<file path="src/rtl/slider_pkg.sv">
// -----------------------------------------------------------------------------
// slider_pkg
// Shared types and helpers for the slider BCD operand-entry block.
//   state_e     : two-state FSM of the entry block (IDLE, HOLD)
//   bcd_digit_t : one packed BCD digit
//   cnt_width() : width of the auto-repeat counter for a given repeat period
// -----------------------------------------------------------------------------
package slider_pkg;

  // IDLE: no slider is up. HOLD: a slider is held and the repeat counter runs.
  typedef enum logic {
    IDLE = 1'b0,
    HOLD = 1'b1
  } state_e;

  typedef logic [3:0] bcd_digit_t;

  // The counter only ever holds 0..repeatCycles-1, so $clog2 bits are enough.
  // It is kept at least one bit wide so the declaration stays legal.
  function automatic int cnt_width(input int repeatCycles);
    int w;
    w = $clog2(repeatCycles);
    return (w < 1) ? 1 : w;
  endfunction

endpackage

</file>
<file path="src/rtl/slider_bcd_entry_if.sv">
// -----------------------------------------------------------------------------
// slider_bcd_entry_if
// Bundles the operand-entry signals between the board/calculator side (master)
// and the slider_bcd_entry block (slave).
//   slider              : raw slider levels, bit k adds 10^k
//   write_number_select : operand targeted by steps and clear
//   clear               : zero the selected operand and its overflow flag
//   number              : packed BCD operands, digit 0 in the LSBs
//   overflow            : sticky wrap flag per operand
//   step_pulse          : high in the cycle a step is applied
//   slider_dec          : subtract select, only when SLIDER_DECREMENT_EN is defined
// -----------------------------------------------------------------------------
interface slider_bcd_entry_if #(
  parameter int N_DIGITS   = 4,
  parameter int N_OPERANDS = 2,
  parameter int SEL_W      = (N_OPERANDS > 1) ? $clog2(N_OPERANDS) : 1
);

  logic [N_DIGITS-1:0]                     slider;
  logic [SEL_W-1:0]                        write_number_select;
  logic                                    clear;
  logic [N_OPERANDS-1:0][4*N_DIGITS-1:0]   number;
  logic [N_OPERANDS-1:0]                   overflow;
  logic                                    step_pulse;
`ifdef SLIDER_DECREMENT_EN
  logic                                    slider_dec;

  modport master (
    output slider, write_number_select, clear, slider_dec,
    input  number, overflow, step_pulse
  );

  modport slave (
    input  slider, write_number_select, clear, slider_dec,
    output number, overflow, step_pulse
  );
`else
  modport master (
    output slider, write_number_select, clear,
    input  number, overflow, step_pulse
  );

  modport slave (
    input  slider, write_number_select, clear,
    output number, overflow, step_pulse
  );
`endif

endinterface

</file>
<file path="src/rtl/bcd_digit_step.sv">
// -----------------------------------------------------------------------------
// bcd_digit_step
// Combinational single-digit BCD +1 / -1 stage used to build a ripple chain.
//   digit_i : current BCD digit (always a legal 0..9 value)
//   inc_i   : apply a unit step to this digit (carry/borrow in or step origin)
//   dec_i   : 1 = subtract one, 0 = add one
//   digit_o : resulting BCD digit
//   carry_o : carry (add) or borrow (subtract) into the next digit
// -----------------------------------------------------------------------------
module bcd_digit_step
  import slider_pkg::*;
(
  input  bcd_digit_t digit_i,
  input  logic       inc_i,
  input  logic       dec_i,
  output bcd_digit_t digit_o,
  output logic       carry_o
);

  // 9+1 rolls to 0 with carry, 0-1 rolls to 9 with borrow; otherwise the
  // digit moves by one and nothing ripples upward.
  always_comb begin
    digit_o = digit_i;
    carry_o = 1'b0;
    if (inc_i) begin
      if (dec_i) begin
        if (digit_i == 4'd0) begin
          digit_o = 4'd9;
          carry_o = 1'b1;
        end else begin
          digit_o = digit_i - 4'd1;
        end
      end else begin
        if (digit_i >= 4'd9) begin
          digit_o = 4'd0;
          carry_o = 1'b1;
        end else begin
          digit_o = digit_i + 4'd1;
        end
      end
    end
  end

endmodule

</file>
<file path="src/rtl/slider_bcd_entry.sv">
// -----------------------------------------------------------------------------
// slider_bcd_entry
// Turns held slider switches into decimal steps on packed-BCD operands:
// immediate first step on press, auto-repeat every REPEAT_CYCLES while held,
// sticky wrap flag per operand and a per-operand clear.
//   clk       : system clock
//   rst_ext_n : asynchronous active-low reset (released synchronously upstream)
//   bus       : slider_bcd_entry_if.slave (sliders, select, clear, operands,
//               overflow flags, step_pulse)
// Optional feature: define SLIDER_DECREMENT_EN to add bus.slider_dec, which
// turns a step into a BCD subtract with borrow.
// -----------------------------------------------------------------------------
module slider_bcd_entry
  import slider_pkg::*;
#(
  parameter int N_DIGITS      = 4,
  parameter int N_OPERANDS    = 2,
  parameter int REPEAT_CYCLES = 32500000,
  parameter int SEL_W         = (N_OPERANDS > 1) ? $clog2(N_OPERANDS) : 1
) (
  input  logic                clk,
  input  logic                rst_ext_n,
  slider_bcd_entry_if.slave   bus
);

  localparam int IDX_W = (N_DIGITS > 1) ? $clog2(N_DIGITS) : 1;
  localparam int CNT_W = cnt_width(REPEAT_CYCLES);
  localparam logic [CNT_W-1:0] CNT_LAST = CNT_W'(REPEAT_CYCLES - 1);

  logic [N_DIGITS-1:0]                   syncMeta_q;
  logic [N_DIGITS-1:0]                   syncSlider_q;
  state_e                                state_q;
  logic [CNT_W-1:0]                      repeatCnt_q;
  logic [IDX_W-1:0]                      lastIdx_q;
  logic [N_OPERANDS-1:0][4*N_DIGITS-1:0] number_q;
  logic [N_OPERANDS-1:0]                 overflow_q;

  logic                                  anyHigh;
  logic [IDX_W-1:0]                      activeIdx;
  logic                                  stepNow;
  logic                                  selValid;
  logic                                  decMode;
  logic [4*N_DIGITS-1:0]                 curOperand;
  logic [4*N_DIGITS-1:0]                 nextOperand;
  logic [N_DIGITS-1:0]                   stepIn;
  logic [N_DIGITS:0]                     carry;

  // Two-flop synchroniser on every slider bit; nothing downstream looks at
  // the raw levels.
  always_ff @(posedge clk or negedge rst_ext_n) begin
    if (!rst_ext_n) begin
      syncMeta_q   <= '0;
      syncSlider_q <= '0;
    end else begin
      syncMeta_q   <= bus.slider;
      syncSlider_q <= syncMeta_q;
    end
  end

  // Lowest-numbered high slider wins; scanning downward lets the lowest
  // index overwrite any higher one.
  always_comb begin
    activeIdx = '0;
    for (int i = N_DIGITS - 1; i >= 0; i--) begin
      if (syncSlider_q[i]) begin
        activeIdx = IDX_W'(i);
      end
    end
  end

  assign anyHigh = |syncSlider_q;

  // A step fires on a fresh press, on a switch to a different active slider,
  // or when the repeat counter reaches its last value.
  always_comb begin
    stepNow = 1'b0;
    case (state_q)
      IDLE:    stepNow = anyHigh;
      HOLD:    stepNow = anyHigh &&
                         ((activeIdx != lastIdx_q) || (repeatCnt_q == CNT_LAST));
      default: stepNow = 1'b0;
    endcase
  end

  // FSM and repeat counter. lastIdx_q remembers which slider produced the
  // previous step so that a change of active slider counts as a new press.
  always_ff @(posedge clk or negedge rst_ext_n) begin
    if (!rst_ext_n) begin
      state_q     <= IDLE;
      repeatCnt_q <= '0;
      lastIdx_q   <= '0;
    end else begin
      case (state_q)
        IDLE: begin
          if (anyHigh) begin
            state_q     <= HOLD;
            repeatCnt_q <= '0;
            lastIdx_q   <= activeIdx;
          end
        end
        HOLD: begin
          if (!anyHigh) begin
            state_q     <= IDLE;
            repeatCnt_q <= '0;
          end else if (stepNow) begin
            repeatCnt_q <= '0;
            lastIdx_q   <= activeIdx;
          end else begin
            repeatCnt_q <= repeatCnt_q + 1'b1;
          end
        end
        default: begin
          state_q     <= IDLE;
          repeatCnt_q <= '0;
        end
      endcase
    end
  end

  assign selValid = (int'(bus.write_number_select) < N_OPERANDS);

`ifdef SLIDER_DECREMENT_EN
  assign decMode = bus.slider_dec;
`else
  assign decMode = 1'b0;
`endif

  assign curOperand = number_q[bus.write_number_select];
  assign carry[0]   = 1'b0;

  // Ripple chain: the unit step enters at the active digit; digits below it
  // see no step and no carry so they pass through unchanged.
  for (genvar g = 0; g < N_DIGITS; g++) begin : gDigit
    assign stepIn[g] = carry[g] | (activeIdx == IDX_W'(g));

    bcd_digit_step uStep (
      .digit_i (curOperand[4*g +: 4]),
      .inc_i   (stepIn[g]),
      .dec_i   (decMode),
      .digit_o (nextOperand[4*g +: 4]),
      .carry_o (carry[g+1])
    );
  end

  // Operand storage. Clear has priority over a coincident step; a carry or
  // borrow out of the top digit is dropped and recorded in the sticky flag.
  always_ff @(posedge clk or negedge rst_ext_n) begin
    if (!rst_ext_n) begin
      number_q   <= '0;
      overflow_q <= '0;
    end else if (selValid) begin
      if (bus.clear) begin
        number_q[bus.write_number_select]   <= '0;
        overflow_q[bus.write_number_select] <= 1'b0;
      end else if (stepNow) begin
        number_q[bus.write_number_select] <= nextOperand;
        if (carry[N_DIGITS]) begin
          overflow_q[bus.write_number_select] <= 1'b1;
        end
      end
    end
  end

  assign bus.number     = number_q;
  assign bus.overflow   = overflow_q;
  assign bus.step_pulse = stepNow && selValid;

endmodule
</file>
<file path="src/flat_wrapper.sv">
// flat-port wrapper written by rule: the top's interface ports become plain ports
module slider_bcd_entry_flat import slider_pkg::*;
#(
  parameter int N_DIGITS      = 4,
  parameter int N_OPERANDS    = 2,
  parameter int REPEAT_CYCLES = 32500000,
  parameter int SEL_W         = (N_OPERANDS > 1) ? $clog2(N_OPERANDS) : 1
)
  (clk, rst_ext_n, bus_slider, bus_write_number_select, bus_clear, bus_number, bus_overflow, bus_step_pulse);
  slider_bcd_entry_if #(.N_DIGITS(N_DIGITS), .N_OPERANDS(N_OPERANDS), .SEL_W(SEL_W)) bus_i ();
  input  logic clk;
  input  logic rst_ext_n;
  input wire logic [$bits(bus_i.slider)-1:0] bus_slider;
  input wire logic [$bits(bus_i.write_number_select)-1:0] bus_write_number_select;
  input wire logic [$bits(bus_i.clear)-1:0] bus_clear;
  output wire logic [$bits(bus_i.number)-1:0] bus_number;
  output wire logic [$bits(bus_i.overflow)-1:0] bus_overflow;
  output wire logic [$bits(bus_i.step_pulse)-1:0] bus_step_pulse;
  assign bus_i.slider = bus_slider;
  assign bus_i.write_number_select = bus_write_number_select;
  assign bus_i.clear = bus_clear;
  assign bus_number = bus_i.number;
  assign bus_overflow = bus_i.overflow;
  assign bus_step_pulse = bus_i.step_pulse;
  slider_bcd_entry #(.N_DIGITS(N_DIGITS), .N_OPERANDS(N_OPERANDS), .REPEAT_CYCLES(REPEAT_CYCLES), .SEL_W(SEL_W)) u_core (.clk(clk), .rst_ext_n(rst_ext_n), .bus(bus_i));
endmodule
</file>
<file path="config.mk">
export PLATFORM = ihp-sg13g2
export DESIGN_NAME = slider_bcd_entry_flat
export DESIGN_NICKNAME = d
export VERILOG_FILES = /design/src/rtl/slider_pkg.sv /design/src/rtl/slider_bcd_entry_if.sv /design/src/rtl/bcd_digit_step.sv /design/src/rtl/slider_bcd_entry.sv /design/src/flat_wrapper.sv
export SDC_FILE = /design/constraint.sdc
export NUM_CORES = 1
export LEC_CHECK = 0
export BUFFER_PORTS_ARGS = -buffer_cell sg13g2_buf_2
export CORE_UTILIZATION = 30
export CTS_CLUSTER_DIAMETER = 30
export DETAILED_ROUTE_END_ITERATION = 7
export HOLD_SLACK_MARGIN = 0.03
export PLACE_DENSITY_LB_ADDON = 0.3
export SLEW_MARGIN = 20
export SYNTH_ARGS = -nofsm -noshare
export SYNTH_HDL_FRONTEND = slang
export SYNTH_SLANG_ARGS = --single-unit
export TNS_END_PERCENT = 100
</file>
<file path="constraint.sdc">
create_clock -name clk -period 3.56 [get_ports clk]
set_input_delay 0.534 -clock clk [delete_from_list [all_inputs] [get_ports clk]]
set_output_delay 0.534 -clock clk [all_outputs]
set_load 0.02 [all_outputs]
</file>
# [After elaboration in Yosys (flattened, before gate mapping)]
# Index checks and enable logic that the tools add are counted.
[totals] mem_bits_rw=0 ff_bits=70 memories=0 mem_bits_ro=0 wordCells=87 latch_bits=0 out_inout_bits=35 in_bits=8
[op_classes] n_mul=0 shift=0 n_mux=42 n_eq_ne=8 bitwise=9 order_cmp=6 reduce_logical=9 add_sub_neg=5 div_mod_pow=0
[ops] cell="$mux W25" n=3
[ops] cell="$mux W32" n=2
[ops] cell="$pmux W25 S2" n=1
[ops] cell="$mux W16" n=3
[ops] cell="$and A32 B32 Y32" n=1
[ops] cell="$bwmux W32" n=1
[ops] cell="$mux W4" n=8
[ops] cell="$not A32 Y32" n=1
[ops] cell="$add A25 B1 Y25 const B" n=1
[ops] cell="$eq A25 B25 Y1 const B" n=1
[ops] cell="$mux W2" n=10
[ops] cell="$add A4 B1 Y4 const B" n=4
[ops] cell="$demux W16 S1" n=1
[ops] cell="$ge A4 B4 Y1 const B" n=4
[ops] cell="$mux W1" n=10
[ops] cell="$eq A2 B2 Y1 const B" n=2
[ops] cell="$ne A2 B2 Y1 const B" n=2
[ops] cell="$pmux W2 S2" n=1
[ops] cell="$reduce_bool A2 Y1" n=2
[ops] cell="$reduce_or A4 Y1" n=1
[ops] cell="$or A1 B1 Y1" n=3
[ops] cell="$reduce_and A3 Y1" n=1
[ops] cell="$and A2 B2 Y2" n=1
[ops] cell="$eq A2 B1 Y1 const B" n=1
[ops] cell="other kinds (13)" n=14

# [Longest topological paths before layout]
# Gate-level depths: netlist (run 1).
[depth] word_depth=15 depth_mapped=11 ltp_nobuf=8

# [By module]
# From an unflattened synthesis (run 1), not the netlist that was laid out.
[hier_totals] cells_unflattened=662 area_unflattened_um2=9789.1
[modules_own_cells] module="slider_bcd_entry" instances=1 area_per_inst_um2=7735.3 cells_each=486 seq_area_each_um2=3429.2
[modules_own_cells] module="bcd_digit_step" instances=4 area_per_inst_um2=513.4 cells_each=44 seq_area_each_um2=0.0

# [Worst setup path before layout (run 1)]
# No wires, ideal clock.
[synth_timing] path_kind="input to register" from="input bus_write_number_select" to="register u_core.number_q, in the netlist u_core.bus.number[15]" path_slack_ns=1.873 n_path_buf=3 arrival_time_ns=1.565 setup_ns=0.122 t_required_ns=3.438 cell_stages=10 cell_sequence="buf_8 buf_8 nand2_2 a22oi_1 a21oi_2 nor4_2 or2_1 buf_4 and4_1 o21ai_1"
[synth_between] elab_chain_len=14 elab_cells_between_ends=28 classes_between="add/sub (1); order compare (6); mux (15); bitwise (5); reduce/logical (1)"
[synth_rtl] item="start: declaration" line="flat_wrapper.sv:14" source="input wire logic [$bits(bus_i.write_number_select)-1:0] bus_write_number_select;"
[synth_rtl] item="$mux W16 (implied by the code) (2 in series)" line="slider_bcd_entry.sv:128" source="assign curOperand = number_q[bus.write_number_select];"
[synth_rtl] item="$ge A4 B4 Y1" line="bcd_digit_step.sv:34" source="if (digit_i >= 4'd9) begin"
[synth_rtl] item="$mux W1" line="bcd_digit_step.sv:34"
[synth_rtl] item="$mux W1" line="bcd_digit_step.sv:25" source="if (inc_i) begin"
[synth_rtl] item="$or A1 B1 Y1" line="slider_bcd_entry.sv:134" source="assign stepIn[g] = carry[g] | (activeIdx == IDX_W'(g));"
[synth_rtl] item="$mux W1" line="bcd_digit_step.sv:25"
[synth_rtl] item="$or A1 B1 Y1" line="slider_bcd_entry.sv:134"
[synth_rtl] item="$mux W1" line="bcd_digit_step.sv:25"
[synth_rtl] item="$or A1 B1 Y1" line="slider_bcd_entry.sv:134"
[synth_rtl] item="$mux W4" line="bcd_digit_step.sv:25"
[synth_rtl] item="$bwmux W32" line="slider_bcd_entry.sv:156" source="number_q[bus.write_number_select] <= nextOperand;"
[synth_rtl] item="$mux W32" line="slider_bcd_entry.sv:155" source="end else if (stepNow) begin"
[synth_rtl] item="$mux W32 (*)" line="slider_bcd_entry.sv:152" source="if (bus.clear) begin"
[synth_rtl] item="end signal: indexed assignment" line="slider_bcd_entry.sv:156"
[synth_rtl] item="end: declaration" line="slider_bcd_entry.sv:35" source="logic [N_OPERANDS-1:0][4*N_DIGITS-1:0] number_q;"
# Every way passes the cells marked *; elsewhere a longest branch is shown, timed or not. The select of a mux whose other input is x is not followed.
# A chain may end at the register's enable or synchronous reset.

# [Worst setup path in the final report (run 1)]
[layout_timing] from="register u_core.repeatCnt_q[16]" to="output bus_step_pulse"
[layout_between] elab_chain_len=4
[layout_rtl] item="start: declaration" line="slider_bcd_entry.sv:33" source="logic [CNT_W-1:0] repeatCnt_q;"
[layout_rtl] item="start signal: assignment" line="slider_bcd_entry.sv:109" source="repeatCnt_q <= repeatCnt_q + 1'b1;"
[layout_rtl] item="$eq A25 B25 Y1" line="slider_bcd_entry.sv:80" source="((activeIdx != lastIdx_q) || (repeatCnt_q == CNT_LAST));"
[layout_rtl] item="$logic_or A1 B1 Y1" line="slider_bcd_entry.sv:80"
[layout_rtl] item="$logic_and A1 B1 Y1" line="slider_bcd_entry.sv:79" source="HOLD: stepNow = anyHigh &&"
[layout_rtl] item="$pmux W1 S2" line="slider_bcd_entry.sv:77" source="case (state_q)"
[layout_rtl] item="end: declaration" line="flat_wrapper.sv:18" source="output wire logic [$bits(bus_i.step_pulse)-1:0] bus_step_pulse;"
# No other way between the ends.

==> results.yml, run 1 <==
status:
  status: "finished with violations"
  violations: "fanout limit"
routing:
  drtIter0Drc: 282
  vias: 3767
  drt-wirelength-per-cell_um: 27.18
  totalWireLength_mm: 15.39
  post_drt_via_cell_ratio: 6.655
  dr.pass1.iters: 4
  drc: 0
  ant_nets: 0
sta:
  final-max-slew-violation-count: 0
  worst_pin_slew_ps: 300.0
  fin_crit_ps: 2093
  fin_crit_sh: 0.5880
  timing.setup.tns_ps: 0
  clock.fmax_mhz: 477.7
  slew_headroom: 0.8804
  setup_viol: 0
  rsz0062_at_grt: "false"
  fanout_violations: 1
  finClkSkew_ps: 6.617
  hold_viol_final: 0
synthesis:
  ys_ff_latch: 70
  postSynthAreaPerCell_um2: 15.58
  synthCells: 490
  yosysWarnings: 1
  ys.flop_type: "dfrbpq_1"
  syn-num-nets: 498
  netlist_area_um2: 7635
  yosysSeqAreaShare: 0.4492
  synth.distinct_cells: 37
worst_setup_path:
  start_kind: "register"
  crit_arrival_ps: 1560
  worstSetupPathType: "register to output port"
  crit_required_ps: 3030
  worst_r2r_path_depth: 8
  path_max_fanout: 7
  rr_endpoint: "u_core.bus.number[18]"
  cpPeakStageDelay_ps: 250
  cp_common_cell: "nand4_1"
  rrSetupSlack_ps: 1740
  worstReg2RegStart: "u_core.repeatCnt_q[16]"
  path_cells: "nand4_1 > nor2_2 > nand4_1 > a21o_1 > inv_2 > buf_2"
  endpoint_kind: "output port"
  cpMaxStageDelayCell: "nand4_1"
hold_path:
  hold_path_class: "register to register"
  hold_end: "u_core.syncSlider_q[0]"
  hold_depth: 0
  worstHoldStart: "u_core.syncMeta_q[0]"
global_routing:
  grt_max_degree: 17
  grt_pass1_wl_mm: 24.71
  track_usage: 0.05562
  antenna_found_initial: 0
  grt_pass1_vias: 3827
  grt_overflow: 0
cells_and_area:
  multiInputGateArea_um2: 3669
  area_delta_synth_final_pct: 13.78
  ff_latch_area_um2: 3429
  fillerInstances: 1598
  drive_gt1_frac: 0.1307
  finalNonFillerCells: 566
  n_antenna_cell: 0
  finalNetCount: 566
floorplan:
  nWellTaps: 0
  die_y_um: 194.5
  dieArea_um2: 37840
  dieWidth_um: 194.5
  fp-row-count: 41
  core-area_um2: 24620
  initial_core_util: 0.3101
  ios: 43
clocking:
  numCtsBuffers: 17
  cts-root-buf: "buf_8"
  cts_tree: "done"
  clkTransAtPathRegs_ps: 30
  cts.sinks: 70
  htreeDepth: 4
  cts_resized: 0
  postCtsHoldBufs: 0
  cts_buffer_depth: 2
  postCtsSetupBuffers: 0
  clk_latency_ps: 300
placed_design:
  dp_hpwl_mm: 11.77
  globalplace.congestion: 0.4946
  io_buffers: 42
  dp.cells: 539
power:
  p_leak_nw: 1042
  vdd_drop_max_mv: 8.680
  power_density_nw_per_um2: 280.5
job:
  cap_violations: 0
-- synth_stat cells, drive strengths merged, types with 4 or more instances --
cell / instances / area (um^2)
dfrbpq: 70 / 3429
o21ai: 64 / 580.6
nand2: 50 / 366.5
buf: 32 / 419.1
a22oi: 30 / 325.5
nor2: 26 / 199.6
nand3: 25 / 226.8
nor2b: 25 / 226.8
a21oi: 23 / 219.5
inv: 21 / 117.9
and2: 15 / 136.1
mux2: 15 / 274.0
nor3: 13 / 132.5
nand2b: 12 / 108.9
nand4: 12 / 130.6
or2: 11 / 99.79
a21o: 10 / 127.0
and4: 8 / 116.1
nor4: 6 / 87.09
xnor2: 5 / 72.58
xor2: 5 / 72.58
a221oi: 4 / 58.06
-- routing by layer --
layer	global-route usage	wire length, um
Metal3	0.09238	7084
Metal4	0	409
Metal5	0	12
Metal2	0.1344	7878
-- state kept, by name (all words and copies together), names as in the netlist --
| register | cells |
|---|---|
| u_core.bus.number | 32 |
| u_core.repeatCnt_q | 25 |
| u_core.syncMeta_q | 4 |
| u_core.syncSlider_q | 4 |
| u_core.bus.overflow | 2 |
| u_core.lastIdx_q | 2 |
| u_core.state_q | 1 |
-- layout make-up --
| class | count | share of cell area |
|---|---|---|
| sequential | 70 | 0.3947 |
| multi-input combinational | 367 | 0.4223 |
| inverter | 21 | 0.01358 |
| timing repair buffer | 81 | 0.07686 |
| clock inverter | 10 | 0.006266 |
| clock buffer | 17 | 0.08626 |
-- cells by family (layout without fill, tap and decap cells) --
| logic type | after synthesis | after routing | synth area share |
|---|---|---|---|
| buffers and inverters | 53 | 129 | 0.07035 |
| AOI/OAI and AO/OA | 131 | 131 | 0.1717 |
| xor gates and xnor gates | 10 | 10 | 0.01901 |
| and+or+nand+nor | 211 | 211 | 0.2538 |
| muxes | 15 | 15 | 0.03589 |
| DFF | 70 | 70 | 0.4492 |
-- worst max-delay path by stage --
| stage | start | to | slack, ps |
|---|---|---|---|
| final | u_core.repeatCnt_q[16] | bus_step_pulse | 1470 |
| after global routing | u_core.repeatCnt_q[16] | bus_step_pulse | 1310 |
| after CTS | u_core.repeatCnt_q[16] | bus_step_pulse | 1450 |
| after detailed placement | bus_write_number_select | u_core.bus.number[15] | 1330 |
| after global placement | bus_write_number_select | u_core.bus.number[31] | 1390 |
| after floorplan | bus_write_number_select | u_core.bus.number[15] | 1870 |
-- worst max-delay path, delay by kind of cell, from the launching register on --
family          cells  cell delay (ps)
buf+inv             2              250
flops               1              220
compound gates      1              210
simple gates        3              580
-- through the flow --
step | power [mW] | setup slack [ps] | hold slack (ps) | util | cell area [um^2]
after CTS | 2.456 | 1447 | 194.3 | 0.3528 | 8687
after detailed placement | 1.472 | 1330 | 186.3 | 0.3202 | 7884
after global routing | 2.524 | 1312 | 199.6 | 0.3528 | 8687
after global placement | 1.467 | 1390 | 186.2 | 0.3202 | 7884
after floorplan | 1.375 | 1873 | 183.6 | - | 7635
final | 2.436 | 1467 | 192.7 | 0.3528 | 8687
-- placed cells by master (no fill, tap or decap), types with 8 or more instances in the layout --
cell type / Yosys / layout
a21o_1: 10 / 10
a21oi_1: 21 / 21
a22oi_1: 30 / 30
and2_1: 15 / 15
and4_1: 8 / 8
buf_1: 13 / 37
buf_16: 1 / 16
buf_2: 5 / 44
dfrbpq_1: 70 / 70
inv_1: 19 / 29
mux2_1: 14 / 14
nand2_1: 49 / 49
nand2b_1: 12 / 12
nand3_1: 25 / 25
nand4_1: 12 / 12
nor2_1: 23 / 23
nor2b_1: 25 / 25
nor3_1: 11 / 11
o21ai_1: 64 / 64
or2_1: 11 / 11
-- power breakdown --
part / switching (mW) / internal, mW
registers: 0.0460 / 1.13
logic: 0.169 / 0.110
clock network: 0.297 / 0.680
(Power assumes the default switching activity.)
==> inputs of run 2 (changes only) <==
- clock period: 3.56 -> 2.1 ns (I/O delays scaled with it)
==> run 2 against run 1 <==
- clock skew about the same
- cell area up 0.75%
- clock power up 67%
- critical path depth up 2
- non-clock buffer count up 5
- via count up 0.82%
- power up 69%
- sequential share of layout area down 0.29 points
- the flow still finishes with violations (fanout limit)
- routed wire length down 1.1%
- die area unchanged
- critical path type unchanged
- worst hold slack worse by 89 ps
- final cell count up 0.88%
==> results.yml, run 2 (synthesis gave the netlist of run 1 again) <==
status:
  status: "finished with violations"
  violations: "fanout limit"
sta:
  finClkSkew_ps: 6.525
  fin_crit_sh: 0.9276
  slew_headroom: 0.8424
  fanout_violations: 1
  hold_viol_final: 0
  final-max-slew-violation-count: 0
  setup_viol: 0
  clock.fmax_mhz: 513.3
  timing.hold.ws_ps: 103.5
  worst_pin_slew_ps: 395.1
  fin_crit_ps: 1948
worst_setup_path:
  worstReg2RegStart: "u_core.repeatCnt_q[0]"
  path_max_fanout: 8
  crit_family: "simple AND/OR/NAND/NOR gates"
  rrSetupSlack_ps: 320
  cpMaxStageDelayCell: "and4_2"
  crit_arrival_ps: 1630
  cpPeakStageDelay_ps: 240
  worst_r2r_path_depth: 10
  path_cells: "and4_2 > and2_1 > nand4_1 > buf_2 > a21o_1 > inv_4 > buf_2 > buf_2"
  crit_required_ps: 1780
  worstSetupPathType: "register to output port"
  cp_common_cell: "buf_2"
  start_kind: "register"
  endpoint_kind: "output port"
  rr_endpoint: "u_core.bus.number[28]"
  path_buf_inv: 4
floorplan:
  core-area_um2: 24620
  initial_core_util: 0.3101
  dieArea_um2: 37840
  nWellTaps: 0
  ios: 43
  die_y_um: 194.5
  fp-row-count: 41
  dieWidth_um: 194.5
global_routing:
  grt_overflow: 0
  grt_max_degree: 17
  track_usage: 0.05565
  grt_pass1_wl_mm: 24.54
  antenna_found_initial: 0
  grt_pass1_vias: 3792
routing:
  ant_nets: 0
  drt-wirelength-per-cell_um: 26.64
  totalWireLength_mm: 15.21
  post_drt_via_cell_ratio: 6.651
  dr.pass1.iters: 4
  drtIter0Drc: 185
  vias: 3798
  drc: 0
clocking:
  numCtsBuffers: 17
  clkTransAtPathRegs_ps: 30
  htreeDepth: 4
  cts-root-buf: "buf_8"
  postCtsHoldBufs: 0
  clk_latency_ps: 300
  cts_buffer_depth: 2
  cts_tree: "done"
  cts.sinks: 70
hold_path:
  hold_depth: 1
  hold_end: "u_core.syncMeta_q[3]"
  hold_path_class: "input port to register"
  worstHoldStart: "bus_slider[3]"
power:
  power_density_nw_per_um2: 469.2
  p_leak_nw: 1032
  vdd_drop_max_mv: 12.38
  p_total_mw: 4.107
job:
  cap_violations: 0
cells_and_area:
  drive_gt1_frac: 0.1454
  fillerInstances: 1611
  final_area_um2: 8753
  n_antenna_cell: 0
  largest_register_ff_count: 32
  area_delta_synth_final_pct: 14.64
  final_core_util: 0.3555
  final_common_cell: "dfrbpq_1"
  finalNetCount: 571
  final_cell_mix: "70 x dfrbpq_1, 64 x o21ai_1, 51 x buf_2"
placed_design:
  io_buffers: 42
  globalplace.congestion: 0.4936
  dp_hpwl_mm: 11.68
  postPlaceCellArea_um2: 7916
[run 2: cell count changes in the layout (fill, tap and decap cells not counted)]
cell,before,now
nor4_2,2,3
inv_4,0,1
buf_2,44,51
and4_1,8,7
nor4_1,4,3
buf_1,37,35
and4_2,0,1
inv_2,2,1
[run 2: timing repair]
action | 4_1_cts | 5_1_grt
gates resized for setup | 0 | 3
setup buffers | 0 | 2
setup endpoints to repair | 0 | 1
[run 2: how the worst max path moves through the flow]
stage                                       start                      to  slack (ps)  cells past startpoint
after detailed placement  bus_write_number_select   u_core.bus.number[15]         280                     10
after CTS                   u_core.repeatCnt_q[0]          bus_step_pulse          30                      7
after global placement    bus_write_number_select  u_core.bus.overflow[1]         320                     10
after floorplan           bus_write_number_select   u_core.bus.number[15]         630                     10
final                       u_core.repeatCnt_q[0]          bus_step_pulse         150                      8
after global routing        u_core.repeatCnt_q[0]          bus_step_pulse          -5                      8
[run 2: area by class of cell]
class,instances,area (um^2),area share
flip-flops and latches,70,3429,0.3918
repair buffers,86,716.7,0.08188
multi-input cells,367,3681,0.4206
clock buffers,17,749.3,0.08561
clock inverters,10,54.43,0.006219
inverters,21,121.6,0.01389
[run 2: worst register-to-register path, stage by stage, from the launching register on]
cell      delay [ps]
dfrbpq_1         220
and4_2           250
and2_1           120
nand4_1          120
buf_2            120
a21o_1           180
buf_1            150
buf_1            160
nor4_1           190
nand2_1          110
nand3_1           50
[run 2: per-layer routing]
metal   vias to the layer above  routed length, um  track usage
Metal1                     1945                  -            -
Metal2                     1759               7643       0.1368
Metal3                       94               6966      0.09059
Metal4                        0                601            0
Metal5                        -                  0            0
[run 2: through the flow]
step	setup TNS, ps	worst slack [ps]	instances
final	0	152.0	571
after global routing	-4.960	-4.960	571
after CTS	0	32.30	569
after detailed placement	0	275.7	542
after global placement	0	321.8	542
after floorplan	0	632.1	490
[run 2: where the power goes]
| part | switching [mW] | internal [mW] |
|---|---|---|
| Clock | 0.476 | 1.15 |
| Combinational | 0.285 | 0.190 |
| Sequential | 0.0805 | 1.92 |
